$ cat src/rtl/poly_envelope_generator.sv
// Multi-voice ADSR envelope generator with a saturating voice mixer.
// One poly_envelope_voice instance per voice holds that voice's ADSR state
// and level. The top level owns the shared sample-tick divider, the gate
// edge detection and the signed mix of all enveloped voices.

// ---------------------------------------------------------------------------
// Per-voice ADSR state machine. Level and state only move on a tick.
// ---------------------------------------------------------------------------
module poly_envelope_voice #(
    parameter int WIDTH = 12
) (
    input  logic             clk,
    input  logic             rst,
    input  logic             tick,
    input  logic             trig,
    input  logic             press,
    input  logic [WIDTH-1:0] attack_rate,
    input  logic [WIDTH-1:0] decay_rate,
    input  logic [WIDTH-1:0] sustain_level,
    input  logic [WIDTH-1:0] release_rate,
    output logic [WIDTH-1:0] level,
    output logic [2:0]       state
);

    typedef enum logic [2:0] {
        ST_IDLE    = 3'd0,
        ST_ATTACK  = 3'd1,
        ST_DECAY   = 3'd2,
        ST_SUSTAIN = 3'd3,
        ST_RELEASE = 3'd4
    } state_t;

    localparam logic [WIDTH-1:0] MAX = '1;

    state_t            st_q, st_d;
    logic [WIDTH-1:0]  lvl_q, lvl_d;

    // One extra bit so overflow (attack) and underflow (decay/release)
    // are visible before clamping.
    logic [WIDTH:0]        att_sum;
    logic signed [WIDTH:0] dec_diff;
    logic signed [WIDTH:0] rel_diff;

    assign att_sum  = {1'b0, lvl_q} + {1'b0, attack_rate};
    assign dec_diff = $signed({1'b0, lvl_q}) - $signed({1'b0, decay_rate});
    assign rel_diff = $signed({1'b0, lvl_q}) - $signed({1'b0, release_rate});

    // State and level registers; reset parks the voice silent in IDLE.
    always_ff @(posedge clk or negedge rst) begin
        if (!rst) begin
            st_q  <= ST_IDLE;
            lvl_q <= '0;
        end else begin
            st_q  <= st_d;
            lvl_q <= lvl_d;
        end
    end

    // Next state/level: retrigger beats gate release, which beats the
    // normal per-state envelope step.
    always_comb begin
        st_d  = st_q;
        lvl_d = lvl_q;
        if (tick) begin
            if (trig) begin
                // Retrigger restarts the attack from wherever the level is.
                st_d = ST_ATTACK;
            end else if (!press && (st_q == ST_ATTACK || st_q == ST_DECAY ||
                                    st_q == ST_SUSTAIN)) begin
                st_d = ST_RELEASE;
            end else begin
                case (st_q)
                    ST_IDLE: begin
                        lvl_d = '0;
                    end
                    ST_ATTACK: begin
                        lvl_d = att_sum[WIDTH] ? MAX : att_sum[WIDTH-1:0];
                        if (lvl_d == MAX) st_d = ST_DECAY;
                    end
                    ST_DECAY: begin
                        // Also pulls the level up if sustain sits above it.
                        if (dec_diff < $signed({1'b0, sustain_level}))
                            lvl_d = sustain_level;
                        else
                            lvl_d = dec_diff[WIDTH-1:0];
                        if (lvl_d == sustain_level) st_d = ST_SUSTAIN;
                    end
                    ST_SUSTAIN: begin
                        lvl_d = sustain_level;
                    end
                    ST_RELEASE: begin
                        lvl_d = rel_diff[WIDTH] ? '0 : rel_diff[WIDTH-1:0];
                        if (lvl_d == '0) st_d = ST_IDLE;
                    end
                    default: begin
                        st_d  = ST_IDLE;
                        lvl_d = '0;
                    end
                endcase
            end
        end
    end

    assign level = lvl_q;
    assign state = st_q;

endmodule

// ---------------------------------------------------------------------------
// Top level: tick divider, gate edge detect, voice array and mixer.
// ---------------------------------------------------------------------------
module poly_envelope_generator #(
    parameter int NUM_VOICES     = 4,
    parameter int WIDTH          = 12,
    parameter int CPU_CLOCK_FREQ = 100_000_000,
    parameter int SAMPLE_RATE    = 100_000
) (
    input  logic                        clk,
    input  logic                        rst,
    input  logic [NUM_VOICES-1:0]       press,
    input  logic [WIDTH-1:0]            attack_rate,
    input  logic [WIDTH-1:0]            decay_rate,
    input  logic [WIDTH-1:0]            sustain_level,
    input  logic [WIDTH-1:0]            release_rate,
    input  logic [NUM_VOICES*WIDTH-1:0] voice_in,
    output logic [NUM_VOICES*WIDTH-1:0] env,
    output logic [NUM_VOICES*3-1:0]     env_state,
    output logic                        sample_tick,
    output logic [WIDTH-1:0]            wave
);

    localparam int TICK_DIV = CPU_CLOCK_FREQ / SAMPLE_RATE;
    localparam int CW       = (TICK_DIV > 1) ? $clog2(TICK_DIV) : 1;
    // Mix accumulator wide enough for NUM_VOICES full-scale products.
    localparam int SW       = 2*WIDTH + 1 + $clog2(NUM_VOICES);

    localparam logic [CW-1:0]        TICK_LAST = CW'(TICK_DIV - 1);
    localparam logic signed [SW-1:0] WAVE_MAX  = SW'((1 << (WIDTH-1)) - 1);
    localparam logic signed [SW-1:0] WAVE_MIN  = ~WAVE_MAX;

    // Packed per-voice views of the flat ports.
    logic [NUM_VOICES-1:0][WIDTH-1:0] voice_v;
    logic [NUM_VOICES-1:0][WIDTH-1:0] env_v;
    logic [NUM_VOICES-1:0][2:0]       st_v;

    assign voice_v   = voice_in;
    assign env       = env_v;
    assign env_state = st_v;

    logic [CW-1:0]         cnt;
    logic                  tick;
    logic [NUM_VOICES-1:0] press_q;
    logic [NUM_VOICES-1:0] pending;
    logic [NUM_VOICES-1:0] rise;
    logic [NUM_VOICES-1:0] trig;

    assign tick = (cnt == TICK_LAST);

    // Sample-rate divider; sample_tick marks the cycle envelopes changed.
    always_ff @(posedge clk or negedge rst) begin
        if (!rst) begin
            cnt         <= '0;
            sample_tick <= 1'b0;
        end else begin
            cnt         <= tick ? '0 : cnt + 1'b1;
            sample_tick <= tick;
        end
    end

    // A press edge is latched until the next tick so gate pulses shorter
    // than a tick period still retrigger. An edge landing on the tick cycle
    // itself is consumed directly through trig.
    assign rise = press & ~press_q;
    assign trig = pending | rise;

    // Gate delay and pending-retrigger flags.
    always_ff @(posedge clk or negedge rst) begin
        if (!rst) begin
            press_q <= '0;
            pending <= '0;
        end else begin
            press_q <= press;
            pending <= tick ? '0 : (pending | rise);
        end
    end

    for (genvar i = 0; i < NUM_VOICES; i++) begin : g_voice
        poly_envelope_voice #(
            .WIDTH(WIDTH)
        ) u_voice (
            .clk          (clk),
            .rst          (rst),
            .tick         (tick),
            .trig         (trig[i]),
            .press        (press[i]),
            .attack_rate  (attack_rate),
            .decay_rate   (decay_rate),
            .sustain_level(sustain_level),
            .release_rate (release_rate),
            .level        (env_v[i]),
            .state        (st_v[i])
        );
    end

    logic signed [SW-1:0] mix_sum;
    logic signed [SW-1:0] mix_shr;
    logic [WIDTH-1:0]     wave_d;

    // Signed voice times unsigned envelope, summed, floored back to WIDTH
    // bits and saturated.
    always_comb begin
        mix_sum = '0;
        for (int i = 0; i < NUM_VOICES; i++) begin
            logic signed [SW-1:0] vx;
            logic signed [SW-1:0] ex;
            vx      = SW'($signed(voice_v[i]));
            ex      = SW'($signed({1'b0, env_v[i]}));
            mix_sum = mix_sum + vx * ex;
        end
        mix_shr = mix_sum >>> WIDTH;
        if (mix_shr > WAVE_MAX)
            wave_d = WAVE_MAX[WIDTH-1:0];
        else if (mix_shr < WAVE_MIN)
            wave_d = WAVE_MIN[WIDTH-1:0];
        else
            wave_d = mix_shr[WIDTH-1:0];
    end

    // Output register for the mix.
    always_ff @(posedge clk or negedge rst) begin
        if (!rst) wave <= '0;
        else      wave <= wave_d;
    end

endmodule

$ cat config.mk
export PLATFORM = asap7
export DESIGN_NAME = poly_envelope_generator
export DESIGN_NICKNAME = d
export VERILOG_FILES = /design/src/rtl/poly_envelope_generator.sv
export SDC_FILE = /design/constraint.sdc
export NUM_CORES = 2
export LEC_CHECK = 0
export ABC_AREA = 0
export BUFFER_PORTS_ARGS = -buffer_cell BUFx2_ASAP7_75t_R
export CAP_MARGIN = 15
export CORE_MARGIN = 2.5
export CORE_UTILIZATION = 64
export CORNER = WC
export CTS_CLUSTER_DIAMETER = 5
export CTS_CLUSTER_SIZE = 24
export DETAILED_ROUTE_END_ITERATION = 8
export PLACE_DENSITY = 0.94
export SYNTH_ARGS = -nofsm -noshare
export SYNTH_HDL_FRONTEND = slang
export SYNTH_SLANG_ARGS = --single-unit
export TNS_END_PERCENT = 50
$ cat constraint.sdc
# times in ps, capacitances in fF
create_clock -name clk -period 1940 [get_ports clk]
set_input_delay 291 -clock clk [delete_from_list [all_inputs] [get_ports clk]]
set_output_delay 291 -clock clk [all_outputs]
set_load 1 [all_outputs]
==> results.yml <==
power:
  p_clk_share_pct: 5.1
  p_sw_mw: 0.345
  power_density_nw_per_um2: 1440
  pwr-share-comb_pct: 89.3
  seqPwrFrac_pct: 5.6
  intPower_mw: 0.355
  p_leak_nw: 6010
  power.total_mw: 0.706
  switching_share_pct: 48.9
  peakVddDrop_v: 0.00658
clocking:
  clockBufferDepth: 2
  cts_tree: "done"
  clock_latency_ps: 93
  htreeDepth: 3
  numCtsBuffers: 9
  cts.sinks: 91
  cts-root-buf: "BUFx8"
  ctsHoldBuffers: 0
  clk_pin_slew_ps: 36
hold_path:
  worstHoldPathType: "register to register"
  hold_depth: 0
  hp-start: "cnt[0]"
logic_synthesis:
  syn_avg_cell_area_um2: 0.111
  synth.cell_area_um2: 476
  synth-main-ff-cell: "DFFASRHQNx1"
  yosys.area.top_type: "FAx1"
  synth-seq-area-share_pct: 7.24
  synth-seq-cells: 91
  synthMostInstantiatedCell: "INVx1"
  synth_common_cells: "INVx1 (1015), AND2x2 (634), FAx1 (554), XNOR2x2 (256), BUFx2 (204)"
  synth.area.top_cells: "FAx1 (24%), AND2x2 (12%), INVx1 (9.3%)"
  postSynthCellCount: 4298
  synth_top_cell_area_share_pct: 23.7
  yosys.cell_types.count: 48
  synth-async-reset-ratio_pct: 100
  ys_warn_count: 1
critical_path:
  cpMostUsedCell: "FAx1"
  critPathCaptureType: "register"
  criticalPathCategory: "primary input to register"
  crit_slowest_cell: "FAx1"
  critPathLaunch: "voice_in[0]"
  max_stage_delay_ps: 134
  worstReg2RegStart: "g_voice[0].u_voice.level[2]"
  cp-start-kind: "primary input"
  crit_arrival_ps: 1930
  required_ps: 1999
  r2r_cells: 30
  cp_max_fo: 15
placed_design:
  gp_congestion: 0.676
  io_buffer_count: 174
  hpwl_um: 11000
  placed_cell_area_um2: 488
floorplan:
  dieHeight_um: 32.3
  design.die.area_um2: 1040
  initial_utilization_pct: 64.8
  rows: 100
  pin_count: 175
  coreArea_um2: 735
  die_w_um: 32.3
timing:
  tns_ps: 0
  fin_worst_skew_ps: 9.97
  rsz0062_at_grt: "no"
  slew_viol_final: 0
  setup_viol: 0
  tightest_slew_ps: 263
  max_slew_margin_pct: 18.0
  fin_crit_sh_pct: 96.4
  finalHoldViolations: 0
  min_period_ps: 1871
  max_freq_mhz: 535
final_layout:
  drive_above_1_share_pct: 39.7
  nFillCells: 3076
  design_area_um2: 491
  antennaDiodeCount: 0
  fin_nets: 5076
  area_growth_pct: 3.11
drt:
  wl_per_cell_um: 2.75
  drt_pass1_iterations: 5
  drt_iter0_markers: 1392
  vias: 37039
  routed_wl_um: 12800
  via_per_inst: 7.92
  postRouteAntennaNets: 0
  drc: 0
grt:
  grt_pass1_wl_um: 19200
  groute.usage.overall_pct: 14.6
  grt_max_degree: 56
  grt_pass1_vias: 35413
  grt-ovfl-total: 0
outcome:
  outcome: "complete, no violations"
flow_run:
  max_cap_viol_count: 0
==> power by group through the flow <==
stage | Combinational [mW] | Clock (mW) | Sequential [mW]
2_1_floorplan | 0.544 | 0 | 0.0406
3_3_place_gp | 0.602 | 0 | 0.0407
3_5_place_dp | 0.620 | 0 | 0.0407
4_1_cts | 0.621 | 0.0354 | 0.0398
5_1_grt | 0.649 | 0.0367 | 0.0399
6_report | 0.630 | 0.0357 | 0.0398
==> layer usage <==
metal	up-vias	global-route usage [%]	wire, um
M7	-	0	0
M6	4	0	49
M5	54	4.51	705
M4	677	5.92	2680
M3	4259	31.9	6600
M2	19932	28.5	2810
M1	12113	-	-
==> path summary, 6_finish.rpt <==
path,end,slack (ps)
max,wave[9],69
min,cnt[0],92
max reg2reg,wave[9],83
min reg2reg,cnt[0],92
max in group asynchronous,g_voice[1].u_voice.level[8],1510
min in group asynchronous,wave[10],222
==> area by class of cell <==
class                           instances  area, um^2  area share (%)
Sequential cell                        91        34.5            7.03
Clock inverter                          7        1.62           0.330
Tie cell                               91        3.98           0.811
Timing Repair Buffer                  253        18.5            3.77
Multi-Input combinational cell       2947         378            77.0
Clock buffer                            9        1.57           0.321
Inverter                             1027        45.3            9.22
Tap cell                              251        7.32            1.49
==> kinds of logic (layout without fill, tap and decap cells) <==
group | Yosys count | in the layout | synth area share, %
and+or+nand+nor | 1278 | 1278 | 24.0
xor gates and xnor gates | 421 | 421 | 14.2
AOI/OAI and AO/OA | 572 | 572 | 14.1
adders and majority gates | 676 | 676 | 27.1
DFF | 91 | 91 | 7.24
other | 1 | 91 | 0.00919
buffers and inverters | 1259 | 1296 | 13.3
==> critical path, delay by kind of cell <==
kind | cells | cell delay [ps]
xor gates and xnor gates | 2 | 105
adders and majority gates | 8 | 715
buffers and inverters | 8 | 283
and+or+nand+nor | 5 | 246
AOI/OAI and AO/OA | 6 | 282
==> placed cells by master, fill, tap and decap left out, drive strengths merged, types with 75 or more instances in the layout <==
master / netlist / final
XNOR2: 261 / 261
BUF: 232 / 262
NAND2: 166 / 166
MAJ: 122 / 122
AO221: 76 / 76
AND2: 635 / 635
OA21: 128 / 128
INV: 1027 / 1030
TIEHI: 1 / 91
AND3: 95 / 95
NOR2: 133 / 133
FA: 554 / 554
XOR2: 160 / 160
AO21: 151 / 151
DFFASRHQN: 91 / 91
OR2: 75 / 75
==> registers in the layout, summed over array words and instances (netlist names) <==
register and cells:
press_q 4, pending 4, g_voice.u_voice.level 48, sample_tick 1
cnt 10, g_voice.u_voice.state 12, wave 12
==> stage by stage <==
step,hold slack [ps],worst slack (ps),util [%],std cells
final,91.9,69.2,66.8,4676
after floorplan,86.2,166,-,4388
after CTS,91.4,68.9,66.8,4676
after global placement,88.7,81.4,66.4,4660
after detailed placement,91.0,9.31,66.4,4660
after global routing,93.6,25.9,66.8,4676
==> repair_timing <==
item,4_1_cts,5_1_grt
setup buffers,0,0
resized for setup,0,2
endpoints found under the setup margin,0,11
Note: power is estimated with default switching activity, not from simulation.
